**config.mk**
```make
export PLATFORM = asap7
export DESIGN_NAME = distance2pwm_bank
export DESIGN_NICKNAME = d
export VERILOG_FILES = /design/src/rtl/distance_pwm_pkg.sv /design/src/rtl/pwm_channel.sv /design/src/rtl/distance2pwm_bank.sv
export SDC_FILE = /design/constraint.sdc
export NUM_CORES = 1
export LEC_CHECK = 0
export ABC_AREA = 0
export BUFFER_PORTS_ARGS = -buffer_cell BUFx4_ASAP7_75t_R
export CAP_MARGIN = 15
export CELL_PAD_IN_SITES_DETAIL_PLACEMENT = 0
export CELL_PAD_IN_SITES_GLOBAL_PLACEMENT = 1
export CORE_AREA = 0.8 0.8 13.8 14
export CORNER = WC
export DETAILED_ROUTE_END_ITERATION = 12
export DIE_AREA = 0 0 14.6 14.8
export MAX_ROUTING_LAYER = M5
export PLACE_DENSITY = 0.9
export SETUP_SLACK_MARGIN = 10.0
export SLEW_MARGIN = 20
export SYNTH_ARGS = -nofsm -noshare
export SYNTH_HDL_FRONTEND = slang
export SYNTH_SLANG_ARGS = --single-unit
```
**constraint.sdc**
```tcl
# times in ps, capacitances in fF
create_clock -name clk -period 922 [get_ports clk]
set_input_delay 138.3 -clock clk [delete_from_list [all_inputs] [get_ports clk]]
set_output_delay 138.3 -clock clk [all_outputs]
set_load 0.5 [all_outputs]
```
**src/rtl/distance_pwm_pkg.sv**
```systemverilog
// Shared types and sizing helpers for the distance-to-PWM channel bank.
package distance_pwm_pkg;

  typedef enum logic [1:0] {
    DIRECT = 2'd0,
    INVERT = 2'd1,
    ALARM  = 2'd2,
    OFF    = 2'd3
  } mode_e;

  // Bits needed to hold 0..max_count inclusive (full-scale duty must fit).
  function automatic int unsigned cnt_width(input int unsigned max_count);
    return (max_count < 1) ? 1 : $clog2(max_count + 1);
  endfunction

  localparam int unsigned DEFAULT_CNT_W = cnt_width(3000);

endpackage

```
**src/rtl/pwm_channel.sv**
```systemverilog
// One PWM channel: clamp/map distance to a duty, latch it at the period wrap,
// and compare against the shared period counter (or follow blink when alarmed).
module pwm_channel
  import distance_pwm_pkg::*;
#(
  parameter int unsigned WIDTH        = 13,
  parameter int unsigned MAX_COUNT    = 3000,
  parameter int unsigned ALARM_THRESH = 500,
  parameter int unsigned CW           = 12
) (
  input  logic             clk,
  input  logic             reset_n,
  input  logic             wrap,
  input  logic [CW-1:0]    cnt,
  input  logic             blink,
  input  logic [WIDTH-1:0] distance,
  input  logic [1:0]       mode,
  output logic             pwm_out,
  output logic             alarm
);

  localparam int unsigned   EW    = (WIDTH > CW) ? WIDTH : CW;
  localparam logic [EW-1:0] MAX_E = EW'(MAX_COUNT);
  localparam logic [CW-1:0] MAX_C = CW'(MAX_COUNT);

  logic [EW-1:0] dist_e;
  logic [CW-1:0] d_clamp;
  logic [CW-1:0] target;
  logic          hit;
  mode_e         mode_s;

  logic [CW-1:0] duty_q, duty_d;
  logic          alarm_q, alarm_d;
  logic          pwm_q, pwm_d;

  always_comb begin
    dist_e  = EW'(distance);
    d_clamp = (dist_e > MAX_E) ? MAX_C : CW'(dist_e);
    mode_s  = mode_e'(mode);
    target  = '0;
    hit     = 1'b0;
    case (mode_s)
      DIRECT: target = d_clamp;
      INVERT: target = MAX_C - d_clamp;
      ALARM: begin
        target = d_clamp;
        hit    = 32'(d_clamp) < ALARM_THRESH;
      end
      OFF:    target = '0;
      default: target = '0;
    endcase

    // Duty and alarm only move at the wrap so a period never mixes settings.
    duty_d  = wrap ? target : duty_q;
    alarm_d = wrap ? hit    : alarm_q;
    pwm_d   = alarm_q ? blink : (cnt < duty_q);
  end

  always_ff @(posedge clk or negedge reset_n) begin
    if (!reset_n) begin
      duty_q  <= '0;
      alarm_q <= 1'b0;
      pwm_q   <= 1'b0;
    end else begin
      duty_q  <= duty_d;
      alarm_q <= alarm_d;
      pwm_q   <= pwm_d;
    end
  end

  assign pwm_out = pwm_q;
  assign alarm   = alarm_q;

endmodule

```
**src/rtl/distance2pwm_bank.sv**
```systemverilog
// Bank of distance-driven PWM channels sharing one period counter, blink
// generator and period tick.
module distance2pwm_bank
  import distance_pwm_pkg::*;
#(
  parameter int unsigned WIDTH         = 13,
  parameter int unsigned MAX_COUNT     = 3000,
  parameter int unsigned CHANNELS      = 4,
  parameter int unsigned ALARM_THRESH  = 500,
  parameter int unsigned BLINK_PERIODS = 8
) (
  input  logic                      clk,
  input  logic                      reset_n,
  input  logic                      enable,
  input  logic [CHANNELS*WIDTH-1:0] distance,
  input  logic [2*CHANNELS-1:0]     mode,
  output logic [CHANNELS-1:0]       pwm_out,
  output logic [CHANNELS-1:0]       alarm,
  output logic                      period_tick
);

  localparam int unsigned CW = cnt_width(MAX_COUNT);
  localparam int unsigned BW = cnt_width(BLINK_PERIODS);

  logic [CW-1:0] cnt_q, cnt_d;
  logic [BW-1:0] bcnt_q, bcnt_d;
  logic          blink_q, blink_d;
  logic          tick_q, tick_d;
  logic          wrap;

  always_comb begin
    wrap    = enable && (cnt_q == CW'(MAX_COUNT - 1));
    cnt_d   = cnt_q;
    bcnt_d  = bcnt_q;
    blink_d = blink_q;
    tick_d  = wrap;

    if (enable) begin
      cnt_d = wrap ? '0 : cnt_q + CW'(1);
    end

    if (wrap) begin
      if (bcnt_q == BW'(BLINK_PERIODS - 1)) begin
        bcnt_d  = '0;
        blink_d = ~blink_q;
      end else begin
        bcnt_d  = bcnt_q + BW'(1);
      end
    end
  end

  always_ff @(posedge clk or negedge reset_n) begin
    if (!reset_n) begin
      cnt_q   <= '0;
      bcnt_q  <= '0;
      blink_q <= 1'b0;
      tick_q  <= 1'b0;
    end else begin
      cnt_q   <= cnt_d;
      bcnt_q  <= bcnt_d;
      blink_q <= blink_d;
      tick_q  <= tick_d;
    end
  end

  assign period_tick = tick_q;

  for (genvar i = 0; i < CHANNELS; i++) begin : g_ch
    pwm_channel #(
      .WIDTH       (WIDTH),
      .MAX_COUNT   (MAX_COUNT),
      .ALARM_THRESH(ALARM_THRESH),
      .CW          (CW)
    ) u_ch (
      .clk     (clk),
      .reset_n (reset_n),
      .wrap    (wrap),
      .cnt     (cnt_q),
      .blink   (blink_q),
      .distance(distance[i*WIDTH +: WIDTH]),
      .mode    (mode[2*i +: 2]),
      .pwm_out (pwm_out[i]),
      .alarm   (alarm[i])
    );
  end

endmodule

```
**asap7_excerpts/config.mk**
```make
# From asap7/config.mk (excerpt)
# A value set with ?= is a default, which the design's own settings replace.
export DONT_USE_CELLS          = *x1p*_ASAP7* *xp*_ASAP7*
export DONT_USE_CELLS          += SDF* ICG*
export IO_PLACER_H             ?= M4
export IO_PLACER_V             ?= M5
export PLACE_DENSITY ?= 0.60
export MIN_ROUTING_LAYER       ?= M2
export MIN_CLK_ROUTING_LAYER   ?= M4
export MAX_ROUTING_LAYER       ?= M7
```
**asap7_excerpts/tech.lef**
```lef
# From asap7/lef/asap7_tech_1x_201209.lef (excerpt)
LAYER M1
  TYPE ROUTING ;
  DIRECTION VERTICAL ;
  PITCH 0.036 ;
  WIDTH 0.018 ;
END M1
LAYER M2
  TYPE ROUTING ;
  DIRECTION HORIZONTAL ;
  WIDTH 0.018 ;
  PITCH 0.045 0.036 ;
END M2
LAYER M3
  TYPE ROUTING ;
  DIRECTION VERTICAL ;
  PITCH 0.036 ;
  WIDTH 0.018 ;
END M3
LAYER M4
  TYPE ROUTING ;
  DIRECTION HORIZONTAL ;
  PITCH 0.048 ;
  WIDTH 0.024 ;
END M4
LAYER M5
  TYPE ROUTING ;
  DIRECTION VERTICAL ;
  PITCH 0.048 ;
  WIDTH 0.024 ;
END M5
LAYER M6
  TYPE ROUTING ;
  DIRECTION HORIZONTAL ;
  PITCH 0.064 ;
  WIDTH 0.032 ;
END M6
LAYER M7
  TYPE ROUTING ;
  DIRECTION VERTICAL ;
  PITCH 0.064 ;
  WIDTH 0.032 ;
  TYPE ROUTING ;
  DIRECTION VERTICAL ;
END M7
# From asap7/lef/asap7sc7p5t_28_R_1x_220121a.lef (excerpt)
SITE asap7sc7p5t
  CLASS CORE ;
  SIZE 0.054 BY 0.270 ;
END asap7sc7p5t
```
**asap7_excerpts/setRC.tcl**
```tcl
# From asap7/setRC.tcl (excerpt)
# kohm/um and fF/um, for estimates until the routed wires are extracted.
set_layer_rc -layer M2 -resistance 4.62311E-02 -capacitance 1.84542E-01
set_layer_rc -layer M3 -resistance 3.63251E-02 -capacitance 1.53955E-01
set_layer_rc -layer M4 -resistance 2.03083E-02 -capacitance 1.89434E-01
set_layer_rc -layer M5 -resistance 1.93005E-02 -capacitance 1.71593E-01
set_layer_rc -layer M6 -resistance 1.18619E-02 -capacitance 1.76146E-01
set_layer_rc -layer M7 -resistance 1.25311E-02 -capacitance 1.47030E-01
set_wire_rc -signal -resistance 3.23151E-02 -capacitance 1.73323E-01
set_wire_rc -clock -resistance 5.13971E-02 -capacitance 1.44549E-01
```
**asap7_excerpts/cells.lib**
```liberty
/* Parts of the Liberty data used for synthesis and timing (excerpt, values as in the source). It
   holds, for a selection of cell families, the type with the most instances after synthesis (run
   1). It also covers part of the worst setup path after layout (run 1). Some of that path's arcs
   have their delay table, with only the index points near the path's slews and loads. Of an arc's
   conditions, only those that set its delay on the path are kept. The other tables are samples, cut
   to their first index points. Units and nominal conditions, the same in each file, are given once.
   Everything else is left out. */
/* asap7/lib/NLDM/asap7sc7p5t_AO_RVT_SS_nldm_211120.lib.gz */
library (asap7sc7p5t_AO_RVT_SS_nldm_211120) {
  delay_model : table_lookup;
  capacitive_load_unit (1,ff);
  leakage_power_unit : "1pW";
  time_unit : "1ps";
  voltage_unit : "1V";
  input_threshold_pct_fall : 50;
  input_threshold_pct_rise : 50;
  nom_temperature : 100;
  nom_voltage : 0.63;
  output_threshold_pct_fall : 50;
  output_threshold_pct_rise : 50;
  slew_lower_threshold_pct_fall : 10;
  slew_lower_threshold_pct_rise : 10;
  slew_upper_threshold_pct_fall : 90;
  slew_upper_threshold_pct_rise : 90;
  operating_conditions (PVT_0P63V_100C) {
    process : 1;
    temperature : 100;
    voltage : 0.63;
  }
  lu_table_template (delay_template_7x7_x1) {
    variable_1 : input_net_transition;
    variable_2 : total_output_net_capacitance;
  }
  cell (AO21x1_ASAP7_75t_R) {
    area : 0.08748;
    leakage_power () {
      value : 1595.57;
    }
    pin (Y) {
      direction : output;
      function : "(A1 * A2) + (B)";
      timing () {
        related_pin : "A2";
        timing_sense : positive_unate;
        timing_type : combinational;
        cell_rise (delay_template_7x7_x1) {
          index_1 ("20, 40");
          index_2 ("0.72, 1.44");
          values ( \
            "29.2245, 34.4322", \
            "34.8006, 40.0565" \
          );
        }
      }
    }
    pin (A1) {
      direction : input;
      capacitance : 0.514506;
    }
    pin (A2) {
      direction : input;
      capacitance : 0.528252;
    }
    pin (B) {
      direction : input;
      capacitance : 0.529141;
    }
  }
}
/* asap7/lib/NLDM/asap7sc7p5t_INVBUF_RVT_SS_nldm_220122.lib.gz */
library (asap7sc7p5t_INVBUF_RVT_SS_nldm_211120) {
  lu_table_template (delay_template_7x7_x1) {
    variable_1 : input_net_transition;
    variable_2 : total_output_net_capacitance;
  }
  cell (BUFx2_ASAP7_75t_R) {
    area : 0.0729;
    pin (Y) {
      direction : output;
      function : "A";
      timing () {
        related_pin : "A";
        timing_sense : positive_unate;
        timing_type : combinational;
        cell_rise (delay_template_7x7_x1) {
          index_1 ("80, 160, 320");
          index_2 ("5.76, 11.52");
          values ( \
            "62.1418, 80.8792", \
            "76.5867, 95.437", \
            "96.8407, 115.442" \
          );
        }
      }
    }
    pin (A) {
      direction : input;
      capacitance : 0.5065;
    }
  }
  cell (INVx1_ASAP7_75t_R) {
    area : 0.04374;
    leakage_power () {
      value : 707.158;
    }
    pin (Y) {
      direction : output;
      function : "!A";
    }
    pin (A) {
      direction : input;
      capacitance : 0.578766;
    }
  }
}
/* asap7/lib/NLDM/asap7sc7p5t_OA_RVT_SS_nldm_211120.lib.gz */
library (asap7sc7p5t_OA_RVT_SS_nldm_211120) {
  lu_table_template (delay_template_7x7_x1) {
    variable_1 : input_net_transition;
    variable_2 : total_output_net_capacitance;
  }
  cell (OA211x2_ASAP7_75t_R) {
    area : 0.11664;
    pin (Y) {
      direction : output;
      function : "(A1 * B * C) + (A2 * B * C)";
      timing () {
        related_pin : "B";
        timing_sense : positive_unate;
        timing_type : combinational;
        when : "(A1 * !A2 * C)";
        cell_rise (delay_template_7x7_x1) {
          index_1 ("40, 80, 160");
          index_2 ("1.44, 2.88, 5.76");
          values ( \
            "48.0849, 54.5806, 65.5004", \
            "56.939, 63.5229, 74.5486", \
            "69.511, 76.3504, 87.5727" \
          );
        }
      }
    }
    pin (A1) {
      direction : input;
      capacitance : 0.452518;
    }
    pin (A2) {
      direction : input;
      capacitance : 0.481403;
    }
    pin (B) {
      direction : input;
      capacitance : 0.364942;
    }
    pin (C) {
      direction : input;
      capacitance : 0.375156;
    }
  }
}
/* asap7/lib/NLDM/asap7sc7p5t_SEQ_RVT_SS_nldm_220123.lib */
library (asap7sc7p5t_SEQ_RVT_SS_nldm_220123) {
  lu_table_template (delay_template_7x7) {
    variable_1 : input_net_transition;
    variable_2 : total_output_net_capacitance;
  }
  power_lut_template (passive_power_template_7x1) {
    variable_1 : input_transition_time;
  }
  cell (DFFASRHQNx1_ASAP7_75t_R) {
    area : 0.37908;
    leakage_power () {
      value : 4004.39;
    }
    pin (QN) {
      direction : output;
      function : "IQN";
      timing () {
        related_pin : "CLK";
        timing_sense : non_unate;
        timing_type : rising_edge;
        cell_fall (delay_template_7x7) {
          index_1 ("10, 20, 40");
          index_2 ("5.76, 11.52, 23.04");
          values ( \
            "126.286, 158.988, 217.08", \
            "129.978, 162.66, 220.817", \
            "136.878, 169.595, 227.733" \
          );
        }
      }
    }
    pin (CLK) {
      direction : input;
      capacitance : 0.433982;
      internal_power () {
        when : "(!D * !RESETN * !SETN * !QN)";
        rise_power (passive_power_template_7x1) {
          index_1 ("5, 10");
          values ( \
            "0.212268, 0.210696" \
          );
        }
      }
    }
    pin (D) {
      direction : input;
      capacitance : 0.527811;
    }
    pin (RESETN) {
      direction : input;
      capacitance : 0.704025;
    }
    pin (SETN) {
      direction : input;
      capacitance : 1.02641;
    }
    ff (IQN,IQNN) {
      clear : "!SETN";
      clocked_on : "CLK";
      next_state : "!D";
      preset : "!RESETN";
    }
  }
}
/* asap7/lib/NLDM/asap7sc7p5t_SIMPLE_RVT_SS_nldm_211120.lib.gz */
library (asap7sc7p5t_SIMPLE_RVT_SS_nldm_211120) {
  lu_table_template (delay_template_7x7_x1) {
    variable_1 : input_net_transition;
    variable_2 : total_output_net_capacitance;
  }
  cell (AND3x1_ASAP7_75t_R) {
    area : 0.08748;
    pin (Y) {
      direction : output;
      function : "(A * B * C)";
      timing () {
        related_pin : "C";
        timing_sense : positive_unate;
        timing_type : combinational;
        cell_rise (delay_template_7x7_x1) {
          index_1 ("40, 80");
          index_2 ("0.72, 1.44");
          values ( \
            "41.2338, 47.1267", \
            "47.3412, 53.3992" \
          );
        }
      }
    }
    pin (A) {
      direction : input;
      capacitance : 0.548668;
    }
    pin (B) {
      direction : input;
      capacitance : 0.511133;
    }
    pin (C) {
      direction : input;
      capacitance : 0.510343;
    }
  }
  cell (AND4x1_ASAP7_75t_R) {
    area : 0.10206;
    pin (Y) {
      direction : output;
      function : "(A * B * C * D)";
      timing () {
        related_pin : "D";
        timing_sense : positive_unate;
        timing_type : combinational;
        cell_rise (delay_template_7x7_x1) {
          index_1 ("10, 20, 40");
          index_2 ("1.44, 2.88, 5.76, 11.52");
          values ( \
            "51.027, 62.0362, 81.602, 118.901", \
            "52.9465, 63.9305, 83.499, 120.806", \
            "56.275, 67.2258, 86.797, 124.097" \
          );
        }
      }
    }
    pin (A) {
      direction : input;
      capacitance : 0.553061;
    }
    pin (B) {
      direction : input;
      capacitance : 0.510941;
    }
    pin (C) {
      direction : input;
      capacitance : 0.507309;
    }
    pin (D) {
      direction : input;
      capacitance : 0.526481;
    }
  }
  cell (NOR2x1_ASAP7_75t_R) {
    area : 0.08748;
    leakage_power () {
      value : 1352.53;
    }
    pin (Y) {
      direction : output;
      function : "(!A * !B)";
      timing () {
        related_pin : "B";
        timing_sense : negative_unate;
        timing_type : combinational;
        cell_rise (delay_template_7x7_x1) {
          index_1 ("80, 160");
          index_2 ("1.44, 2.88, 5.76");
          values ( \
            "33.7926, 47.462, 68.3238", \
            "42.3245, 60.5409, 88.2329" \
          );
        }
      }
    }
    pin (A) {
      direction : input;
      capacitance : 0.940205;
    }
    pin (B) {
      direction : input;
      capacitance : 0.955654;
    }
  }
}
```
---- The excerpt's cells in the synthesized netlist (run 1) ----
cells by type
  cell              number  area (sq um)
  INVx1             76      3.324
  DFFASRHQNx1       74      28.052
  AO21x1            67      5.861
  NOR2x1            49      4.287
  AND3x1            39      3.412
  BUFx2             19      1.385
  OA211x2           13      1.516
  AND4x1            13      1.327
  other types (37)  288     34.453
  total             638     83.616

---- Slew, load and delay along the final worst setup path (run 1) ----
With extracted wires. A load is pins plus wire; the timer also models wire resistance, so a delay can differ from the table's value at that load.
launch
  path type ............................... reg2reg
  launch clock arrival .................... 92.0 ps
arcs
  cell         arc        edges         wire delay to the input (ps)  input transition (ps)  load capacitance (fF)  arc delay (ps)
  DFFASRHQNx1  CLK to QN  rise to fall  0.0                           32.9                   9.43                   154.5
  NOR2x1       B to Y     fall to rise  1.6                           127.7                  1.91                   44.1
  AND3x1       C to Y     rise to rise  0.1                           61.0                   0.59                   43.4
  AND4x1       D to Y     rise to rise  0.0                           21.2                   1.74                   55.4
  AND4x1       D to Y     rise to rise  0.2                           39.3                   10.51                  116.4
  BUFx2        A to Y     rise to rise  1.2                           166.2                  7.38                   82.3
  OA211x2      B to Y     rise to rise  0.2                           62.7                   1.29                   52.4
  AO21x1       A2 to Y    rise to rise  0.1                           24.3                   0.60                   29.5
at the end point
  arrival ................................. 673.5 ps
  data required time ...................... 985.8 ps
  slack ................................... 312.3 ps

==> impl_metrics.env, run 1 <==
export IMPL_start_util=0.498
export IMPL_first_iter_violations=189
export IMPL_grt_overflow_total=0
export IMPL_gp_congestion=0.656
export IMPL_fin_skew_ps=7.03
export IMPL_r2r_cells=7
export IMPL_yosys_warnings=1
export IMPL_internal_power_uw=138
export IMPL_ant_nets=0
export IMPL_cts_tree="done"
export IMPL_path_cells="NOR2x1 -> AND3x1 -> AND4x1 -> AND4x1 -> BUFx2 -> OA211x2 -> AO21x1"
export IMPL_htree_levels=3
export IMPL_avgSynthCellArea_um2=0.131
export IMPL_routed_wl_um=1720
export IMPL_nets=834
export IMPL_n_fill_cell=942
export IMPL_die_area_um2=216
export IMPL_clk_pin_slew_ps=34
export IMPL_slew_headroom=0.337
export IMPL_maxSlewViolCount=0
export IMPL_drc_errors=0
export IMPL_die_h_um=14.8
export IMPL_grt_setup_unrepaired="false"
export IMPL_cp_data_required_time_ps=986
export IMPL_finalCritPeriodShare=0.661
export IMPL_p_comb_frac=0.417
export IMPL_area_growth_pct=15.3
export IMPL_cts_sinks=74
export IMPL_clkPwrFrac=0.204
export IMPL_drv_cap=0
export IMPL_r2r_start="cnt_q[9]$_DFFE_PN0P_"
export IMPL_cp_common_cell="AND4x1"
export IMPL_cts_inserted_buffers=9
export IMPL_core_area_um2=168
export IMPL_dp_hpwl_um=1350
export IMPL_worst_setup_path_type="reg2reg"
export IMPL_critPathMaxFanout=10
export IMPL_yosysUniqueCellTypes=45
export IMPL_synth_area_um2=83.6
export IMPL_layout_common_cells="BUFx4, INVx1, DFFASRHQNx1, TIEHIx1, AO21x1"
export IMPL_cp_end_kind="register"
export IMPL_postCtsSetupBuffers=0
export IMPL_slowest_stage="DFFASRHQNx1"
export IMPL_cts_hold_buf=0
export IMPL_postLayoutCellArea_um2=96.4
export IMPL_vias_per_cell=7.40
export IMPL_drtPass1Iterations=4
export IMPL_final_min_clock_period_ps=610
export IMPL_stdcell_count=869
export IMPL_tightest_slew_ps=212
export IMPL_fin_setup_tns_ps=0
export IMPL_ios=72
export IMPL_vias=6434
export IMPL_hold_viol_final=0
export IMPL_dp_cells=854
export IMPL_timing_fmax_mhz=1640
export IMPL_die_w_um=14.6
export IMPL_n_antenna_cell=0
export IMPL_post_cts_resize_count=0
export IMPL_drive_above_1_share=0.309
export IMPL_cp_arrival_ps=674
export IMPL_first_global_vias=6073
export IMPL_mostFrequentLayoutCell="BUFx4"
export IMPL_post_dp_cell_area_um2=94.7
export IMPL_cts_root_buffer="BUFx4"
export IMPL_grt_util_all_layers=0.130
export IMPL_reg2reg_slack_ps=312
export IMPL_status="complete, no violations"
export IMPL_p_seq_frac=0.380
export IMPL_setup_violations=0
export IMPL_hp_class="in2async"
export IMPL_startpoint_type="register"
export IMPL_powerDensity_nw_per_um2=2260
export IMPL_clock_latency_ps=93
export IMPL_grt_max_degree=45
export IMPL_numPortBuffers=71
export IMPL_power_share_switching=0.364
export IMPL_ys_ff_latch=74
export IMPL_syn_instance_count=638
export IMPL_leakage_nw=995
export IMPL_power_switching_uw=79.4
export IMPL_clk_path_buf_depth=2
export IMPL_r2r_end="g_ch[2].u_ch.duty_q[1]$_DFFE_PN0P_"
export IMPL_grt_pass1_wl_um=2810
export IMPL_cp_slowest_stage_delay_ps=155
export IMPL_avgRoutedWirePerCell_um=1.98
export IMPL_ir_drop_mv=0.816
export IMPL_seq_area_frac_synth=0.335
export IMPL_row_count=48
## kinds of logic (layout without fill, tap and decap cells)
group | count (synthesis) | in the layout | synth area share
AO/OA/AOI/OAI | 185 | 185 | 0.251
AND/OR/NAND/NOR | 215 | 215 | 0.237
XOR/XNOR | 44 | 44 | 0.0846
adder cells (fa/ha/maj) | 13 | 13 | 0.0204
buffers and inverters | 106 | 168 | 0.0710
flip-flops | 74 | 74 | 0.335
other | 1 | 74 | 0.000523
## stage by stage
stage | util | worst slack (ps) | power (mW) | hold slack, ps
finish | 0.574 | 312 | 0.218 | 74.0
global route | 0.574 | 301 | 0.225 | 72.5
CTS | 0.572 | 294 | 0.217 | 74.4
detailed placement | 0.564 | 296 | 0.174 | 88.7
global placement | 0.564 | 305 | 0.173 | 85.3
floorplan | - | 384 | 0.160 | 81.4
## area by class of cell
cell class | count | area, um^2 | area share
Tap cell | 96 | 2.80 | 0.0290
Sequential cell | 74 | 28.1 | 0.291
Timing Repair Buffer | 77 | 7.84 | 0.0814
Tie cell | 74 | 3.24 | 0.0336
Multi-Input combinational cell | 457 | 49.6 | 0.515
Inverter | 78 | 3.44 | 0.0357
Clock buffer | 13 | 1.41 | 0.0147
## flip-flops by register name (all words and copies together) (netlist names)
name and count:
bcnt_q 4, blink_q 1, cnt_q 12, g_ch.u_ch.alarm 4, g_ch.u_ch.duty_q 48, g_ch.u_ch.pwm_out 4, period_tick 1
## power groups by stage
| stage | sequential [mW] | clock (mW) | combinational, mW |
|---|---|---|---|
| after floorplan | 0.0764 | 0 | 0.0838 |
| after global placement | 0.0839 | 0 | 0.0890 |
| after detailed placement | 0.0842 | 0 | 0.0901 |
| after CTS | 0.0824 | 0.0448 | 0.0903 |
| after global routing | 0.0832 | 0.0471 | 0.0947 |
| final | 0.0827 | 0.0444 | 0.0908 |
## worst max path at each step
stage	endpoint	slack (ps)	cells past startpoint	from
6_report	g_ch[2].u_ch.duty_q[1]$_DFFE_PN0P_	312	7	cnt_q[9]$_DFFE_PN0P_
5_1_grt	g_ch[2].u_ch.duty_q[1]$_DFFE_PN0P_	301	7	cnt_q[9]$_DFFE_PN0P_
4_1_cts	g_ch[0].u_ch.duty_q[1]$_DFFE_PN0P_	294	7	cnt_q[1]$_DFFE_PN0P_
3_5_place_dp	g_ch[0].u_ch.duty_q[1]$_DFFE_PN0P_	296	7	enable
3_3_place_gp	g_ch[2].u_ch.duty_q[1]$_DFFE_PN0P_	305	7	enable
2_1_floorplan	cnt_q[11]$_DFFE_PN0P_	384	8	enable
## cell usage after synthesis (all sizes together)
library cell	count	area, um^2
NOR2	49	4.29
OR3	18	1.57
AND5	4	0.467
AO22	17	2.25
OAI21	17	1.98
OA21	25	2.55
AO221	9	1.31
AND2	18	1.57
OA22	1	0.146
AO31	2	0.467
TIEHI	1	0.0437
XOR2	6	0.962
INV	78	3.44
BUF	28	2.49
DFFASRHQN	74	28.1
AOI22	4	0.583
AND3	39	3.41
AOI21	10	1.17
OA31	2	0.437
XNOR2	38	6.11
OA211	13	1.52
OA222	4	0.700
NOR3	3	0.481
OR5	4	0.481
AO32	1	0.117
AOI211	3	0.525
AND4	13	1.33
NAND2	32	2.80
OR2	21	1.87
MAJ	13	1.71
NAND3	1	0.160
OAI22	9	1.31
OR4	13	1.36
AO21	68	5.96
## worst max-delay path, delay by kind of cell (launching register included)
family / cells / cell delay (ps)
AOI/OAI and AO/OA: 2 / 82
buffers and inverters: 1 / 82
DFF: 1 / 155
and+or+nand+nor: 4 / 259
## per-layer routing
metal | wire length (um) | track usage | vias up
M7 | 0 | - | -
M6 | 0 | - | 0
M5 | 68 | 0.0316 | 0
M4 | 135 | 0.0241 | 75
M3 | 898 | 0.213 | 372
M2 | 617 | 0.218 | 3571
M1 | - | - | 2416
No activity file was read; power rests on OpenSTA's default activity.
==> run 2, diff against run 1 <==
--- a/config.mk
+++ b/config.mk
@@ -10,12 +10,12 @@
 export CAP_MARGIN = 15
 export CELL_PAD_IN_SITES_DETAIL_PLACEMENT = 0
 export CELL_PAD_IN_SITES_GLOBAL_PLACEMENT = 1
-export CORE_AREA = 0.8 0.8 13.8 14
+export CORE_AREA = 0.8 0.8 14.9 15.1
 export CORNER = WC
 export DETAILED_ROUTE_END_ITERATION = 12
-export DIE_AREA = 0 0 14.6 14.8
+export DIE_AREA = 0 0 15.7 15.9
 export MAX_ROUTING_LAYER = M5
-export PLACE_DENSITY = 0.9
+export PLACE_DENSITY = 0.82
 export SETUP_SLACK_MARGIN = 10.0
 export SLEW_MARGIN = 20
 export SYNTH_ARGS = -nofsm -noshare
==> constraint.sdc (replaced) <==
# times in ps, capacitances in fF
create_clock -name clk -period 520 [get_ports clk]
set_input_delay 78 -clock clk [delete_from_list [all_inputs] [get_ports clk]]
set_output_delay 78 -clock clk [all_outputs]
set_load 0.5 [all_outputs]
==> impl_metrics.env, run 2 (synthesized netlist as in run 1, its figures left out) <==
export IMPL_n_fill_cell=1005
export IMPL_die_area_um2=250
export IMPL_timing_fmax_mhz=1990
export IMPL_drc_errors=0
export IMPL_cp_data_required_time_ps=583
export IMPL_critPathMaxFanout=7
export IMPL_grt_max_degree=64
export IMPL_gp_congestion=0.636
export IMPL_grt_overflow_total=0
export IMPL_first_iter_violations=172
export IMPL_cts_sinks=74
export IMPL_core_area_um2=197
export IMPL_reg2reg_slack_ps=18
export IMPL_finalCritPeriodShare=0.966
export IMPL_first_global_vias=6145
export IMPL_setup_violations=0
export IMPL_clk_pin_slew_ps=37
export IMPL_postCtsSetupBuffers=0
export IMPL_start_util=0.424
export IMPL_drv_cap=0
export IMPL_cp_end_kind="register"
export IMPL_dp_hpwl_um=1410
export IMPL_vias=6472
export IMPL_row_count=52
export IMPL_cp_arrival_ps=565
export IMPL_ios=72
export IMPL_cts_root_buffer="BUFx4"
export IMPL_n_antenna_cell=0
export IMPL_cts_inserted_buffers=9
export IMPL_routed_wl_um=1790
export IMPL_die_h_um=15.9
export IMPL_largest_register_ffs=48
export IMPL_die_w_um=15.7
export IMPL_maxSlewViolCount=0
export IMPL_tightest_slew_ps=119
export IMPL_hp_class="in2async"
export IMPL_hold_viol_final=0
export IMPL_numPortBuffers=71
export IMPL_startpoint_type="register"
export IMPL_top_regs="g_ch.u_ch.duty_q (48), cnt_q (12)"
export IMPL_nets=869
export IMPL_post_dp_cell_area_um2=97.4
export IMPL_avgRoutedWirePerCell_um=1.95
export IMPL_seqCellArea_um2=28.1
export IMPL_leakage_nw=1050
export IMPL_layout_common_cells="BUFx4, INVx1, DFFASRHQNx1, TIEHIx1, AO21x1"
export IMPL_drtPass1Iterations=4
export IMPL_grt_setup_unrepaired="false"
export IMPL_slew_headroom=0.629
export IMPL_powerDensity_nw_per_um2=4210
export IMPL_area_growth_pct=19.6
export IMPL_final_min_clock_period_ps=502
export IMPL_top_register="g_ch.u_ch.duty_q"
export IMPL_grt_util_all_layers=0.114
export IMPL_grt_pass1_wl_um=2830
export IMPL_ant_nets=0
export IMPL_status="complete, no violations"
export IMPL_fin_total_pwr_uw=421
export IMPL_clk_path_buf_depth=2
export IMPL_mostFrequentLayoutCell="BUFx4"
export IMPL_clock_latency_ps=94
export IMPL_postLayoutCellArea_um2=100
export IMPL_vias_per_cell=7.07
export IMPL_cts_tree="done"
export IMPL_htree_levels=3
export IMPL_fin_setup_tns_ps=0
export IMPL_drive_above_1_share=0.342
export IMPL_worst_setup_path_type="reg2reg"
export IMPL_fin_skew_ps=7.03
export IMPL_ir_drop_mv=1.51
export IMPL_multiInputGateArea_um2=49.6
[run 2: cell types whose count changed in the layout (fill, tap and decap cells not counted), sizes merged]
cell	delta
BUF	+35
INV	+3
[run 2: metrics by stage]
| stage | hold WS, ps | std cells | utilization | worst slack (ps) |
|---|---|---|---|---|
| after detailed placement | 86.0 | 896 | 0.494 | 14.5 |
| after global routing | 3.29 | 915 | 0.507 | 12.8 |
| final | 8.55 | 915 | 0.507 | 17.9 |
| after global placement | 85.1 | 896 | 0.494 | 17.5 |
| after floorplan | 49.8 | 711 | - | 11.0 |
| after CTS | 23.4 | 912 | 0.504 | 16.9 |
[run 2: path summary, 6_finish.rpt]
kind / from / end / depth (start not counted)
setup / recovery: cnt_q[0]$_DFFE_PN0P_ / g_ch[3].u_ch.duty_q[11]$_DFFE_PN0P_ / 8
hold / removal: reset_n / g_ch[1].u_ch.duty_q[0]$_DFFE_PN0P_ / 2
setup reg to reg: cnt_q[0]$_DFFE_PN0P_ / g_ch[3].u_ch.duty_q[11]$_DFFE_PN0P_ / 8
hold reg to reg: bcnt_q[3]$_DFFE_PN0P_ / bcnt_q[3]$_DFFE_PN0P_ / 1
max in group asynchronous: reset_n / g_ch[2].u_ch.duty_q[5]$_DFFE_PN0P_ / 4
min in group clk: distance[13] / g_ch[1].u_ch.duty_q[0]$_DFFE_PN0P_ / 2
[run 2: layer usage]
metal / routed length [um] / share of wire / vias up / GRT usage
M7: 0 / 0 / - / -
M5: 62 / 0.035 / 0 / 0.0252
M4: 148 / 0.083 / 61 / 0.0154
M2: 635 / 0.36 / 3564 / 0.191
M6: 0 / 0 / 0 / -
M1: - / - / 2489 / -
M3: 940 / 0.53 / 358 / 0.192
[run 2: critical path: stages (launching register included)]
cell and delay (ps):
DFFASRHQNx1 117, INVx1 29, AND3x1 47, AND4x1 72, NAND2x1 56, AO21x1 49
BUFx2 40, OA22x2 46, OAI21x1 12
[run 2: cell type report]
| class | instances | share of cell area |
|---|---|---|
| Timing Repair Buffer | 112 | 0.108 |
| Tie cell | 74 | 0.0324 |
| Sequential cell | 74 | 0.280 |
| Multi-Input combinational cell | 457 | 0.496 |
| Tap cell | 104 | 0.0303 |
| Clock inverter | 3 | 0.00233 |
| Clock buffer | 13 | 0.0165 |
| Inverter | 78 | 0.0344 |
[run 2: what timing repair did]
action | in CTS | in global routing
resized for setup | 0 | 2
endpoints found under the hold margin | 0 | 13
hold buffers | 0 | 1
endpoints found under the setup margin | 0 | 8
[run 2: power breakdown]
part	total, mW	leakage, nW	switching, mW	internal, mW
Combinational	0.194	819	0.0955	0.0978
Sequential	0.132	201	0.00945	0.123
Clock	0.0946	32.5	0.0468	0.0477
Total	0.421	1050	0.152	0.268
==> run 3, diff against run 2 <==
--- a/config.mk
+++ b/config.mk
@@ -12,6 +12,7 @@
 export CELL_PAD_IN_SITES_GLOBAL_PLACEMENT = 1
 export CORE_AREA = 0.8 0.8 14.9 15.1
 export CORNER = WC
+export CTS_BUF_LIST = BUFx8_ASAP7_75t_R BUFx16f_ASAP7_75t_R
 export DETAILED_ROUTE_END_ITERATION = 12
 export DIE_AREA = 0 0 15.7 15.9
 export MAX_ROUTING_LAYER = M5
==> impl_metrics.env, run 3 (synthesized netlist as in run 1, its figures left out) <==
export IMPL_multiInputGateArea_um2=49.6
export IMPL_ir_drop_mv=1.74
export IMPL_seqCellArea_um2=28.1
export IMPL_cts_sinks=74
export IMPL_cp_end_kind="register"
export IMPL_critPathMaxFanout=4
export IMPL_n_antenna_cell=0
export IMPL_slew_headroom=0.647
export IMPL_largest_register_ffs=48
export IMPL_drive_above_1_share=0.341
export IMPL_r2r_cells=7
export IMPL_finalCritPeriodShare=0.964
export IMPL_setup_violations=0
export IMPL_fin_setup_tns_ps=0
export IMPL_top_register="g_ch.u_ch.duty_q"
export IMPL_hp_class="in2async"
export IMPL_final_util=0.510
export IMPL_mostFrequentLayoutCell="INVx1"
export IMPL_gp_congestion=0.636
export IMPL_leakage_nw=1060
export IMPL_cts_root_buffer="BUFx8"
export IMPL_numPortBuffers=71
export IMPL_grt_util_all_layers=0.115
export IMPL_fin_total_pwr_uw=438
export IMPL_clk_path_buf_depth=2
export IMPL_fin_skew_ps=4.72
export IMPL_top_regs="g_ch.u_ch.duty_q (48), cnt_q (12)"
export IMPL_core_area_um2=197
export IMPL_area_growth_pct=20.1
export IMPL_avgRoutedWirePerCell_um=1.96
export IMPL_grt_setup_unrepaired="false"
export IMPL_cp_data_required_time_ps=568
export IMPL_cts_inserted_buffers=9
export IMPL_setup_slack_ps=19.0
export IMPL_grt_max_degree=64
export IMPL_drtPass1Iterations=4
export IMPL_clock_latency_ps=77
export IMPL_routed_wl_um=1790
export IMPL_startpoint_type="register"
export IMPL_cp_arrival_ps=549
export IMPL_nets=868
export IMPL_timing_fmax_mhz=2000
export IMPL_dp_hpwl_um=1410
export IMPL_drv_cap=0
export IMPL_final_min_clock_period_ps=501
export IMPL_grt_pass1_wl_um=2840
export IMPL_die_area_um2=250
export IMPL_first_iter_violations=156
export IMPL_pre_cts_ws_ps=14.5
export IMPL_drc_errors=0
export IMPL_maxSlewViolCount=0
export IMPL_ant_nets=0
export IMPL_path_cells="OR4x2 -> OR3x1 -> OR2x2 -> OR4x2 -> OR3x1 -> INVx1 -> AO21x2"
export IMPL_first_global_vias=6177
export IMPL_n_fill_cell=1003
export IMPL_ios=72
export IMPL_layout_common_cells="INVx1, DFFASRHQNx1, TIEHIx1"
export IMPL_cp_slowest_stage_delay_ps=112
export IMPL_cts_hold_buf=0
export IMPL_hold_viol_final=0
export IMPL_htree_levels=3
export IMPL_die_h_um=15.9
export IMPL_status="complete, no violations"
export IMPL_powerDensity_nw_per_um2=4370
export IMPL_tightest_slew_ps=113
export IMPL_clk_pin_slew_ps=24
export IMPL_finalHoldWorstSlack_ps=7.67
export IMPL_vias_per_cell=7.08
export IMPL_grt_overflow_total=0
export IMPL_start_util=0.424
export IMPL_worst_setup_path_type="reg2reg"
export IMPL_slowest_stage="DFFASRHQNx1"
export IMPL_vias=6475
export IMPL_cts_tree="done"
export IMPL_row_count=52
export IMPL_die_w_um=15.7
[run 3: where the power goes]
group          internal (mW)  leakage (nW)  switching, mW
combinational         0.0977           816         0.0954
sequential             0.123           201        0.00927
clock                 0.0633          43.8         0.0484
[run 3: final cells by class]
cell class              instances  share of cell area
multi-input cells             457               0.494
flip-flops and latches         74               0.279
repair buffers                111               0.107
inverters                      78              0.0343
tie cells                      74              0.0322
well taps                     104              0.0302
clock buffers                  12              0.0209
clock inverters                 4             0.00290
[run 3: path summary, 6_finish.rpt]
| check | start | to | slack [ps] |
|---|---|---|---|
| worst max register to register | cnt_q[0]$_DFFE_PN0P_ | cnt_q[11]$_DFFE_PN0P_ | 19 |
| min in group clk | distance[39] | g_ch[3].u_ch.duty_q[0]$_DFFE_PN0P_ | 47 |
| worst min register to register | bcnt_q[3]$_DFFE_PN0P_ | bcnt_q[3]$_DFFE_PN0P_ | 86 |
| worst max-delay path | cnt_q[0]$_DFFE_PN0P_ | cnt_q[11]$_DFFE_PN0P_ | 19 |
| worst min-delay path | reset_n | g_ch[1].u_ch.duty_q[0]$_DFFE_PN0P_ | 8 |
| max in group asynchronous | reset_n | g_ch[2].u_ch.alarm$_DFFE_PN0P_ | 388 |
[run 3: stage by stage]
stage	cell area (um^2)	instances
after CTS	99.8	912
final	100	914
after detailed placement	97.4	896
after floorplan	86.8	711
after global placement	97.4	896
after global routing	100	914
[run 3: worst max-delay path, delay by kind of cell, from the launching register on]
family / cells / cell delay (ps)
DFF: 1 / 112
AOI/OAI and AO/OA: 1 / 30
buffers and inverters: 1 / 17
and+or+nand+nor: 5 / 311
[run 3: metal layers]
metal | routed length, um | track usage | vias to the layer above
M4 | 159 | 0.0181 | 66
M3 | 944 | 0.193 | 355
M6 | 0 | - | 0
M7 | 0 | - | -
M2 | 626 | 0.192 | 3568
M5 | 62 | 0.0234 | 0
M1 | - | - | 2486
[run 3: timing repair]
item,4_1_cts,5_1_grt
setup buffers,0,0
endpoints found under the setup margin,0,3
resized for setup,0,1
